**src/rtl/wb_writeback_stage_if.sv**
```systemverilog
// MEM/WB bus for wb_writeback_stage: pipeline controls and operands in, register-file write port out.
// The master drives the i_* side and observes o_*; the stage itself uses the slave modport.
interface wb_writeback_stage_if #(
  parameter int NBITS     = 32,
  parameter int NREG_BITS = 5,
  parameter int CNT_BITS  = 32
);
  // No valid/ready pair: i_valid marks a real instruction, i_stall is a hold
  // request (registers keep their value) and i_flush turns the next capture into a bubble.
  logic                 i_stall;
  logic                 i_flush;
  logic                 i_valid;
  logic                 i_RegWrite;
  logic                 i_MemToReg;
  logic                 i_JAL;
  logic [NREG_BITS-1:0] i_RegDst;
  logic [NBITS-1:0]     i_ALU_Result;
  logic [NBITS-1:0]     i_MemDatos;
  logic [NBITS-1:0]     i_PC_8;
  logic [1:0]           i_LoadSize;
  logic                 i_LoadUnsigned;
  logic [1:0]           i_ByteOffset;
  logic                 o_valid;
  logic                 o_RegWrite;
  logic [NREG_BITS-1:0] o_RegDst;
  logic [NBITS-1:0]     o_Registro;
  logic [CNT_BITS-1:0]  o_retired;

  modport master (
    output i_stall, i_flush, i_valid, i_RegWrite, i_MemToReg, i_JAL, i_RegDst,
           i_ALU_Result, i_MemDatos, i_PC_8, i_LoadSize, i_LoadUnsigned, i_ByteOffset,
    input  o_valid, o_RegWrite, o_RegDst, o_Registro, o_retired
  );

  modport slave (
    input  i_stall, i_flush, i_valid, i_RegWrite, i_MemToReg, i_JAL, i_RegDst,
           i_ALU_Result, i_MemDatos, i_PC_8, i_LoadSize, i_LoadUnsigned, i_ByteOffset,
    output o_valid, o_RegWrite, o_RegDst, o_Registro, o_retired
  );
endinterface

```
**src/rtl/wb_writeback_stage.sv**
```systemverilog
// MIPS MEM/WB register with write-data select (PC+8 / load / ALU) and a retired-write counter.
// Define WB_LOAD_EXT_EN to add byte/halfword extraction with sign/zero extension (requires NBITS=32).
module wb_writeback_stage #(
  parameter int NBITS     = 32,
  parameter int NREG_BITS = 5,
  parameter int CNT_BITS  = 32
) (
  input  logic                 i_clk,
  input  logic                 i_reset,
  wb_writeback_stage_if.slave  wb
);

  logic [NBITS-1:0]     load_val;
  logic [NBITS-1:0]     registro_d, registro_q;
  logic                 valid_d, valid_q;
  logic                 regwrite_d, regwrite_q;
  logic [NREG_BITS-1:0] regdst_d, regdst_q;
  logic [CNT_BITS-1:0]  retired_d, retired_q;
  logic                 wr_qual;

`ifdef WB_LOAD_EXT_EN
  logic [7:0]  byte_sel;
  logic [15:0] half_sel;

  always_comb begin
    byte_sel = 8'h00;
    case (wb.i_ByteOffset)
      2'd0:    byte_sel = wb.i_MemDatos[7:0];
      2'd1:    byte_sel = wb.i_MemDatos[15:8];
      2'd2:    byte_sel = wb.i_MemDatos[23:16];
      default: byte_sel = wb.i_MemDatos[31:24];
    endcase
    // Halfword offset bit 0 is ignored: misaligned halves are not trapped here.
    half_sel = wb.i_ByteOffset[1] ? wb.i_MemDatos[31:16] : wb.i_MemDatos[15:0];
    load_val = wb.i_MemDatos;
    case (wb.i_LoadSize)
      2'b00:   load_val = {{(NBITS-8){~wb.i_LoadUnsigned & byte_sel[7]}}, byte_sel};
      2'b01:   load_val = {{(NBITS-16){~wb.i_LoadUnsigned & half_sel[15]}}, half_sel};
      default: load_val = wb.i_MemDatos;
    endcase
  end
`else
  assign load_val = wb.i_MemDatos;
`endif

  assign wr_qual = wb.i_valid & wb.i_RegWrite & (wb.i_RegDst != '0);

  always_comb begin
    valid_d    = valid_q;
    regwrite_d = regwrite_q;
    regdst_d   = regdst_q;
    registro_d = registro_q;
    retired_d  = retired_q;
    if (wb.i_flush) begin
      valid_d    = 1'b0;
      regwrite_d = 1'b0;
      regdst_d   = '0;
      registro_d = '0;
    end else if (!wb.i_stall) begin
      valid_d    = wb.i_valid;
      regwrite_d = wr_qual;
      regdst_d   = wb.i_RegDst;
      // JAL link beats MemToReg.
      if (wb.i_JAL)          registro_d = wb.i_PC_8;
      else if (wb.i_MemToReg) registro_d = load_val;
      else                   registro_d = wb.i_ALU_Result;
      if (wr_qual) retired_d = retired_q + 1'b1;
    end
  end

  always_ff @(posedge i_clk or negedge i_reset) begin
    if (!i_reset) begin
      valid_q    <= 1'b0;
      regwrite_q <= 1'b0;
      regdst_q   <= '0;
      registro_q <= '0;
      retired_q  <= '0;
    end else begin
      valid_q    <= valid_d;
      regwrite_q <= regwrite_d;
      regdst_q   <= regdst_d;
      registro_q <= registro_d;
      retired_q  <= retired_d;
    end
  end

  assign wb.o_valid    = valid_q;
  assign wb.o_RegWrite = regwrite_q;
  assign wb.o_RegDst   = regdst_q;
  assign wb.o_Registro = registro_q;
  assign wb.o_retired  = retired_q;

endmodule

```
**src/flat_wrapper.sv**
```systemverilog
// flat-port wrapper written by rule: the top's interface ports become plain ports
module wb_writeback_stage_flat 
#(
  parameter int NBITS     = 32,
  parameter int NREG_BITS = 5,
  parameter int CNT_BITS  = 32
)
  (i_clk, i_reset, wb_i_stall, wb_i_flush, wb_i_valid, wb_i_RegWrite, wb_i_MemToReg, wb_i_JAL, wb_i_RegDst, wb_i_ALU_Result, wb_i_MemDatos, wb_i_PC_8, wb_i_LoadSize, wb_i_LoadUnsigned, wb_i_ByteOffset, wb_o_valid, wb_o_RegWrite, wb_o_RegDst, wb_o_Registro, wb_o_retired);
  wb_writeback_stage_if #(.NBITS(NBITS), .NREG_BITS(NREG_BITS), .CNT_BITS(CNT_BITS)) wb_i ();
  input  logic i_clk;
  input  logic i_reset;
  input wire logic [$bits(wb_i.i_stall)-1:0] wb_i_stall;
  input wire logic [$bits(wb_i.i_flush)-1:0] wb_i_flush;
  input wire logic [$bits(wb_i.i_valid)-1:0] wb_i_valid;
  input wire logic [$bits(wb_i.i_RegWrite)-1:0] wb_i_RegWrite;
  input wire logic [$bits(wb_i.i_MemToReg)-1:0] wb_i_MemToReg;
  input wire logic [$bits(wb_i.i_JAL)-1:0] wb_i_JAL;
  input wire logic [$bits(wb_i.i_RegDst)-1:0] wb_i_RegDst;
  input wire logic [$bits(wb_i.i_ALU_Result)-1:0] wb_i_ALU_Result;
  input wire logic [$bits(wb_i.i_MemDatos)-1:0] wb_i_MemDatos;
  input wire logic [$bits(wb_i.i_PC_8)-1:0] wb_i_PC_8;
  input wire logic [$bits(wb_i.i_LoadSize)-1:0] wb_i_LoadSize;
  input wire logic [$bits(wb_i.i_LoadUnsigned)-1:0] wb_i_LoadUnsigned;
  input wire logic [$bits(wb_i.i_ByteOffset)-1:0] wb_i_ByteOffset;
  output wire logic [$bits(wb_i.o_valid)-1:0] wb_o_valid;
  output wire logic [$bits(wb_i.o_RegWrite)-1:0] wb_o_RegWrite;
  output wire logic [$bits(wb_i.o_RegDst)-1:0] wb_o_RegDst;
  output wire logic [$bits(wb_i.o_Registro)-1:0] wb_o_Registro;
  output wire logic [$bits(wb_i.o_retired)-1:0] wb_o_retired;
  assign wb_i.i_stall = wb_i_stall;
  assign wb_i.i_flush = wb_i_flush;
  assign wb_i.i_valid = wb_i_valid;
  assign wb_i.i_RegWrite = wb_i_RegWrite;
  assign wb_i.i_MemToReg = wb_i_MemToReg;
  assign wb_i.i_JAL = wb_i_JAL;
  assign wb_i.i_RegDst = wb_i_RegDst;
  assign wb_i.i_ALU_Result = wb_i_ALU_Result;
  assign wb_i.i_MemDatos = wb_i_MemDatos;
  assign wb_i.i_PC_8 = wb_i_PC_8;
  assign wb_i.i_LoadSize = wb_i_LoadSize;
  assign wb_i.i_LoadUnsigned = wb_i_LoadUnsigned;
  assign wb_i.i_ByteOffset = wb_i_ByteOffset;
  assign wb_o_valid = wb_i.o_valid;
  assign wb_o_RegWrite = wb_i.o_RegWrite;
  assign wb_o_RegDst = wb_i.o_RegDst;
  assign wb_o_Registro = wb_i.o_Registro;
  assign wb_o_retired = wb_i.o_retired;
  wb_writeback_stage #(.NBITS(NBITS), .NREG_BITS(NREG_BITS), .CNT_BITS(CNT_BITS)) u_core (.i_clk(i_clk), .i_reset(i_reset), .wb(wb_i));
endmodule
```
**config.mk**
```make
export PLATFORM = ihp-sg13g2
export DESIGN_NAME = wb_writeback_stage_flat
export DESIGN_NICKNAME = d
export VERILOG_FILES = /design/src/rtl/wb_writeback_stage_if.sv /design/src/rtl/wb_writeback_stage.sv /design/src/flat_wrapper.sv
export SDC_FILE = /design/constraint.sdc
export NUM_CORES = 1
export LEC_CHECK = 0
export BUFFER_PORTS_ARGS = -buffer_cell sg13g2_buf_2
export CAP_MARGIN = 15
export CORE_MARGIN = 25
export CORE_UTILIZATION = 50
export CTS_BUF_LIST = sg13g2_buf_8
export CTS_CLUSTER_SIZE = 7
export DETAILED_ROUTE_END_ITERATION = 10
export MAX_ROUTING_LAYER = Metal4
export PLACE_DENSITY_LB_ADDON = 0.25
export SLEW_MARGIN = 30
export SYNTH_ARGS = -nofsm -noshare
export SYNTH_HDL_FRONTEND = slang
export SYNTH_SLANG_ARGS = --single-unit
```
**constraint.sdc**
```tcl
create_clock -name i_clk -period 1.5 [get_ports i_clk]
set_input_delay 0.225 -clock i_clk [delete_from_list [all_inputs] [get_ports i_clk]]
set_output_delay 0.225 -clock i_clk [all_outputs]
set_load 0.05 [all_outputs]
```
Yosys cells after proc, flatten, opt, wreduce, memory -nomap -nowiden
Cells that the tools add are included.
- $add $sub $neg: 1
- equal/unequal tests: 1
- mux-type cells: 10
- bitwise logic cells: 4
- reductions and logical operators: 2
- operators by type and width (operator ; number):
    $mux W32 ; 4
    $add A32 B1 Y32 const B ; 1
    $mux W5 ; 2
    $reduce_bool A5 Y1 ; 1
    $mux W1 ; 4
    $reduce_and A3 Y1 ; 1
    $and A1 B1 Y1 ; 2
    $ne A2 B1 Y1 const B ; 1
    $not A1 Y1 ; 2
- bits in registers: 71
- input bits: 114
- output and inout bits: 71

Depth between registers and ports, before layout
Gate-level depths: netlist of the first run.
- depth in word-level cells: 4
- gate-level depth with buffers: 7
- depth with buffers taken out: 5

Worst setup path before layout of the first run
OpenSTA, ideal clock, no wires.
- kind: reg2reg
- from: register u_core.retired_q[9], in the netlist u_core.wb.o_retired[9]
- to: register u_core.retired_q[24], in the netlist u_core.wb.o_retired[24]
- arrival: 1325 ps
- data required time: 1370 ps
- path slack: 45 ps
- stages on the path, launching flop included: 6
- path buffers: 0
- period minus slack after synthesis: 1455 ps
- path through: dfrbpq_1 and4_1 nand4_1 nor4_2 nand4_1 xnor2_1
- word-level cells in the longest chain between the ends: 1
- RTL lines (element ; line ; text):
    start: declaration ; wb_writeback_stage.sv:18 ; logic [CNT_BITS-1:0] retired_d, retired_q;
    start signal: assignment ; wb_writeback_stage.sv:83 ; retired_q <= retired_d;
    $add A32 B1 Y32 ; wb_writeback_stage.sv:67 ; if (wr_qual) retired_d = retired_q + 1'b1;
No other way between the ends.
A chain may end at the register's enable or synchronous reset.

Worst setup path in the final report of the first run
- from: register u_core.retired_q[6], in the netlist u_core.wb.o_retired[6]
- to: register u_core.retired_q[18], in the netlist u_core.wb.o_retired[18]
The elaborated chain is that of the path after synthesis.

==> flow_summary.toml, run 1 <==
[clock_network]
numCtsBuffers = 17
clkSlewWorstSetupHoldPaths_ns = 0.03
htreeDepth = 4
clock_latency_ns = 0.23
cts_tree = "built"
post-cts-setup-buffers = 0
clk_path_buf_depth = 2
cts-resized-gates = 0
cts_sinks = 71
cts_root_buffer = "buf_8"
hold_buffers = 0

[logic_synthesis]
ys_ff_latch = 71
synth_cells = 396
avgSynthCellArea_um2 = 17.1
synth.top_cells.by_area = "dfrbpq_1 51%, mux2_1 8.6%, nor2_1 7.1%, xnor2_1 5.3%, a21oi_1 5.1%"
yosys_warnings = 1
yosysSeqAreaShare_pct = 51.2
yosysTopAreaCell = "dfrbpq_1"
syn_nets = 510
syn-cell-area_um2 = 6790
post_synth_num_cell_types = 25
synth_top_area_share_pct = 51.2

[drt]
routed_wl_mm = 17.0
avgRoutedWirePerCell_um = 26.9
routed-wl-metal3_mm = 7.69
wl_metal4_um = 301
via_count = 3455
detail-route-antenna-nets = 0
dr.pass1.iters = 4
top_layer_used = "Metal4"
vias_per_cell = 5.48
drt-initial-drc-count = 158
wl_metal2_mm = 8.99
drc = 0

[layout]
nets = 738
antennaDiodeCount = 0
areaGrowthSynthToFinish_pct = 33.7
utilization_pct = 69.2
final_cell_mix = "182 x buf_2, 71 x dfrbpq_1, 66 x nor2_1, 52 x buf_1, 38 x a21oi_1"
final_common_cell = "buf_2"
drive_gt1_share_pct = 32.2

[grt]
grt_max_degree = 17
grt_pass1_wl_mm = 25.3
grt_usage_pct = 11.3
antenna_found_initial = 0
overflow = 0
grt_pass1_vias = 3625

[worst_setup_path]
worstSetupPathType = "reg -> reg"
crit_chain = "and2_1 > nand4_1 > buf_1 > nor4_2 > buf_1 > nand4_1 > xnor2_1"
r2r_start = "u_core.wb.o_retired[6]"
crit_arrival_ns = 1.44
r2r_end = "u_core.wb.o_retired[18]"
rr_worst_depth = 7
start_kind = "flop"
reg2reg_slack_ns = 0.16
critPathMaxStageDelay_ns = 0.22
critPathCaptureType = "flop"
cp_slowest_cell = "dfrbpq_1"
required_ns = 1.61
cp_max_fo = 8

[floorplanning]
die-area_um2 = 27700
core_area_um2 = 13100
die_x_um = 167
rows = 30
pin_count = 185
die_h_um = 167
n_tap_cell = 0
start_util_pct = 51.7

[job]
cap_violations = 0

[pwr]
ir_worst_vdd_mv = 6.57
leakage_nw = 311
p_per_area_nw_per_um2 = 525

[outcome]
violations = "max-fanout violations"
status = "complete, but fails checks"

[sta]
rsz0062_at_grt = "no"
drv_fanout = 1
worst_pin_slew_ns = 0.267
min_period_ns = 1.34
setup-tns-final_ns = 0
whs_ns = 0.191
maxSlewViolCount = 0
clock_skew_ns = 0.00357
slew_headroom_pct = 89.3
hold_violations = 0
period_share_pct = 89.2
finalSetupViolCount = 0
setup_slack_ns = 0.162
fmax_ghz = 0.748

[worst_hold_path]
holdCritPathClass = "in -> reg"
holdPathStages = 3
hold-path-endpoint = "u_core.wb.o_RegDst[0]"
worstHoldStart = "wb_i_RegDst[0]"

[place]
preCtsSetupSlack_ns = 0.0633
portBuffers = 179
place_congestion = 0.753
place_hpwl_mm = 14.5
-- metal layers --
metal,vias up,GRT usage [%]
Metal2,1548,20.3
Metal5,-,-
Metal3,45,13.1
Metal1,1862,-
Metal4,0,0.191
-- registers in the layout, summed over array words and instances, names as in the netlist --
signal,cells
u_core.wb.o_Registro,32
u_core.wb.o_retired,32
u_core.wb.o_RegDst,5
u_core.wb.o_RegWrite,1
u_core.wb.o_valid,1
-- report_power, final --
| part | total (W) | switching (W) | internal (W) |
|---|---|---|---|
| Sequential | 0.00276 | 0.0000557 | 0.00270 |
| Combinational | 0.000657 | 0.000392 | 0.000265 |
| Clock | 0.00135 | 0.000511 | 0.000841 |
| Total | 0.00477 | 0.000959 | 0.00381 |
-- worst max path at each step --
stage | startpoint | endpoint | cells after the start
after floorplan | u_core.wb.o_retired[9] | u_core.wb.o_retired[24] | 5
final | u_core.wb.o_retired[6] | u_core.wb.o_retired[18] | 7
after global placement | u_core.wb.o_retired[9] | u_core.wb.o_retired[22] | 6
after global routing | u_core.wb.o_retired[6] | u_core.wb.o_retired[18] | 7
after CTS | u_core.wb.o_retired[9] | u_core.wb.o_retired[22] | 6
after detailed placement | u_core.wb.o_retired[9] | u_core.wb.o_retired[22] | 6
-- per-stage QoR --
stage,total power (W),cell area [um2],cells
detailed placement,0.00344,8620,604
CTS,0.00481,9070,630
finish,0.00477,9080,631
global placement,0.00343,8620,604
floorplan,0.00316,6790,396
global route,0.00495,9080,631
-- worst max-delay path: cells and delay by family (launching register included) --
kind	cells	cell delay, ns
buffers and inverters	2	0.32
flip-flops	1	0.22
XOR/XNOR	1	0.11
AND/OR/NAND/NOR	4	0.56
-- logic make-up (layout without fill, tap and decap cells) --
group / Yosys count / in the layout / synth area share (%)
and+or+nand+nor: 196 / 196 / 25.3
DFF: 71 / 71 / 51.2
AOI/OAI and AO/OA: 39 / 39 / 5.21
xor gates and xnor gates: 32 / 32 / 6.84
muxes: 32 / 32 / 8.55
buffers and inverters: 26 / 261 / 2.86
-- Yosys cell counts --
library cell	n
nor2b_1	33
nor3_1	34
nand2b_1	7
nor2_1	66
or2_1	1
nand3b_1	1
nand2_1	20
nor4_2	2
a21oi_1	38
buf_1	24
and2_1	3
nand4_1	10
dfrbpq_1	71
inv_1	1
nand3_1	9
xnor2_1	25
nor4_1	1
and4_1	6
o21ai_1	1
mux2_1	32
buf_4	1
xor2_1	7
nor2_2	1
and3_1	1
nor3_2	1
-- cell type report --
type / instances / area [um2]
clock buffer: 17 / 401
multi-input combinational: 299 / 3120
sequential: 71 / 3480
clock inverter: 9 / 49.0
inverter: 1 / 5.44
fill: 643 / 4040
timing repair buffer: 234 / 2030
Note: power is estimated with default switching activity, not from simulation.
==> run 2: changes to the inputs <==
- clock period: 1.5 -> 1.3 ns (I/O delays scaled with it)
==> run 2 against run 1 <==
- the run still ends with max-fanout violations unresolved
- hold slack worse by 0.031 ns
- first-iteration DRC count is 0.63% lower
- final area is 2.0% higher
- combinational power is 16% higher
- non-clock buffer count is 10 higher
- sequential cell count stayed put
- setup slack worse by 0.084 ns
- core utilization is 1.4 points higher
- largest power group unchanged
- count of clock-buffer cells in the layout stayed put
- global-route usage is 0.16 points lower
- sequential share of layout area is 0.39 points lower
- maximum frequency is 9.5% higher
==> flow_summary.toml, run 2 (synthesized netlist as in run 1, its figures left out) <==
[grt]
overflow = 0
grt_max_degree = 17
grt_pass1_vias = 3643
grt_pass1_wl_mm = 25.1
antenna_found_initial = 0
grt_usage_pct = 11.2

[sta]
fmax_ghz = 0.819
drv_fanout = 1
finalSetupViolCount = 0
rsz0062_at_grt = "no"
hold_violations = 0
clock_skew_ns = 0.00414
slew_headroom_pct = 90.7
setup-tns-final_ns = 0
period_share_pct = 93.9
worst_pin_slew_ns = 0.233
min_period_ns = 1.22
maxSlewViolCount = 0

[drt]
routed_wl_mm = 17.1
dr.pass1.iters = 4
vias_per_cell = 5.35
avgRoutedWirePerCell_um = 26.5
detail-route-antenna-nets = 0
drc = 0
via_count = 3459
drt-initial-drc-count = 157

[layout]
final_cell_mix = "187 x buf_2, 66 x nor2_1, 54 x buf_1, 52 x dfrbpq_1, 38 x a21oi_1"
areaGrowthSynthToFinish_pct = 36.5
multi_input_area_um2 = 3120
antennaDiodeCount = 0
utilization_pct = 70.6
final_area_um2 = 9260
nets = 748
final_common_cell = "buf_2"
drive_gt1_share_pct = 35.8
register_area_um2 = 3510
num-fill-cells = 641

[floorplanning]
pin_count = 185
die_x_um = 167
die_h_um = 167
start_util_pct = 51.7
core_area_um2 = 13100
n_tap_cell = 0
die-area_um2 = 27700
rows = 30

[worst_setup_path]
cp_num_buf_inv = 1
worstSetupPathType = "reg -> reg"
critPathMaxStageDelay_ns = 0.21
path_delay_family = "simple AND/OR/NAND/NOR gates"
cp_slowest_cell = "dfrbpq_2"
required_ns = 1.41
crit_arrival_ns = 1.33
crit_top_cell = "nand4_1"
cp_max_fo = 8
critPathCaptureType = "flop"
crit_chain = "and4_1 > nand4_1 > nor4_2 > buf_4 > nand4_1 > xnor2_1"
start_kind = "flop"

[place]
portBuffers = 179
place_hpwl_mm = 14.5
placed_area_um2 = 8730
place_congestion = 0.747

[worst_hold_path]
holdCritPathClass = "in -> reg"

[clock_network]
numCtsBuffers = 17
cts_root_buffer = "buf_8"
clock_latency_ns = 0.23
htreeDepth = 4
cts_tree = "built"
clkSlewWorstSetupHoldPaths_ns = 0.03
cts_sinks = 71
clk_path_buf_depth = 2

[pwr]
p_per_area_nw_per_um2 = 601
ir_worst_vdd_mv = 9.30
leakage_nw = 305
power_w = 0.00557

[job]
cap_violations = 0

[outcome]
status = "complete, but fails checks"
violations = "max-fanout violations"
## run 2: changes by cell type in the layout (fill, tap and decap cells not counted)
cell      before  now
dfrbpq_2       0   19
buf_8         17   19
or2_2          0    1
dfrbpq_1      71   52
buf_2        182  187
or2_1          1    0
buf_4          0    1
inv_1         10   15
buf_1         52   54
## run 2: stage by stage
stage	setup WS (ns)	hold WS [ns]	cells
after CTS	0.0356	0.147	640
after global placement	0.0400	0.270	609
after global routing	0.00319	0.145	646
after detailed placement	0.00499	0.274	609
final	0.0788	0.160	646
after floorplan	-0.00626	0.292	396
## run 2: worst paths after layout
check / from / endpoint / slack, ns / depth (start not counted)
worst max-delay path: u_core.wb.o_retired[10] / u_core.wb.o_retired[24] / 0.08 / 6
worst min-delay path: wb_i_RegDst[3] / u_core.wb.o_RegDst[3] / 0.16 / 3
worst max register to register: u_core.wb.o_retired[10] / u_core.wb.o_retired[24] / 0.08 / 6
worst min register to register: u_core.wb.o_retired[31] / u_core.wb.o_retired[31] / 0.28 / 1
max in group asynchronous: i_reset / u_core.wb.o_valid / 0.68 / 3
min in group asynchronous: i_reset / u_core.wb.o_retired[23] / 0.20 / 1
## run 2: where the power goes
| part | switching [W] | internal, W |
|---|---|---|
| Combinational | 0.000452 | 0.000313 |
| Clock | 0.000623 | 0.000983 |
| Sequential | 0.0000640 | 0.00313 |
| Total | 0.00114 | 0.00443 |
## run 2: final cells by class
cell class | instances | share of cell area, %
multi-input combinational | 299 | 33.7
inverter | 1 | 0.0588
sequential | 71 | 37.9
clock buffer | 17 | 4.33
clock inverter | 14 | 0.823
timing repair buffer | 244 | 23.2
## run 2: worst min-delay path, cell delays in order
cell and delay, ns:
buf_2 0.06, nand2b_1 0.04, a21oi_1 0.05
## run 2: repair_timing
item / in CTS / in global routing
endpoints found under the setup margin: 0 / 5
setup buffers: 0 / 6
hold buffers: 0 / 0
resized for setup: 0 / 2
## run 2: per-layer routing
layer	track usage, %	up-vias	wire, um
Metal1	-	1883	-
Metal2	19.3	1525	8930
Metal3	13.4	51	7790
Metal4	0.207	0	379
Metal5	-	-	0
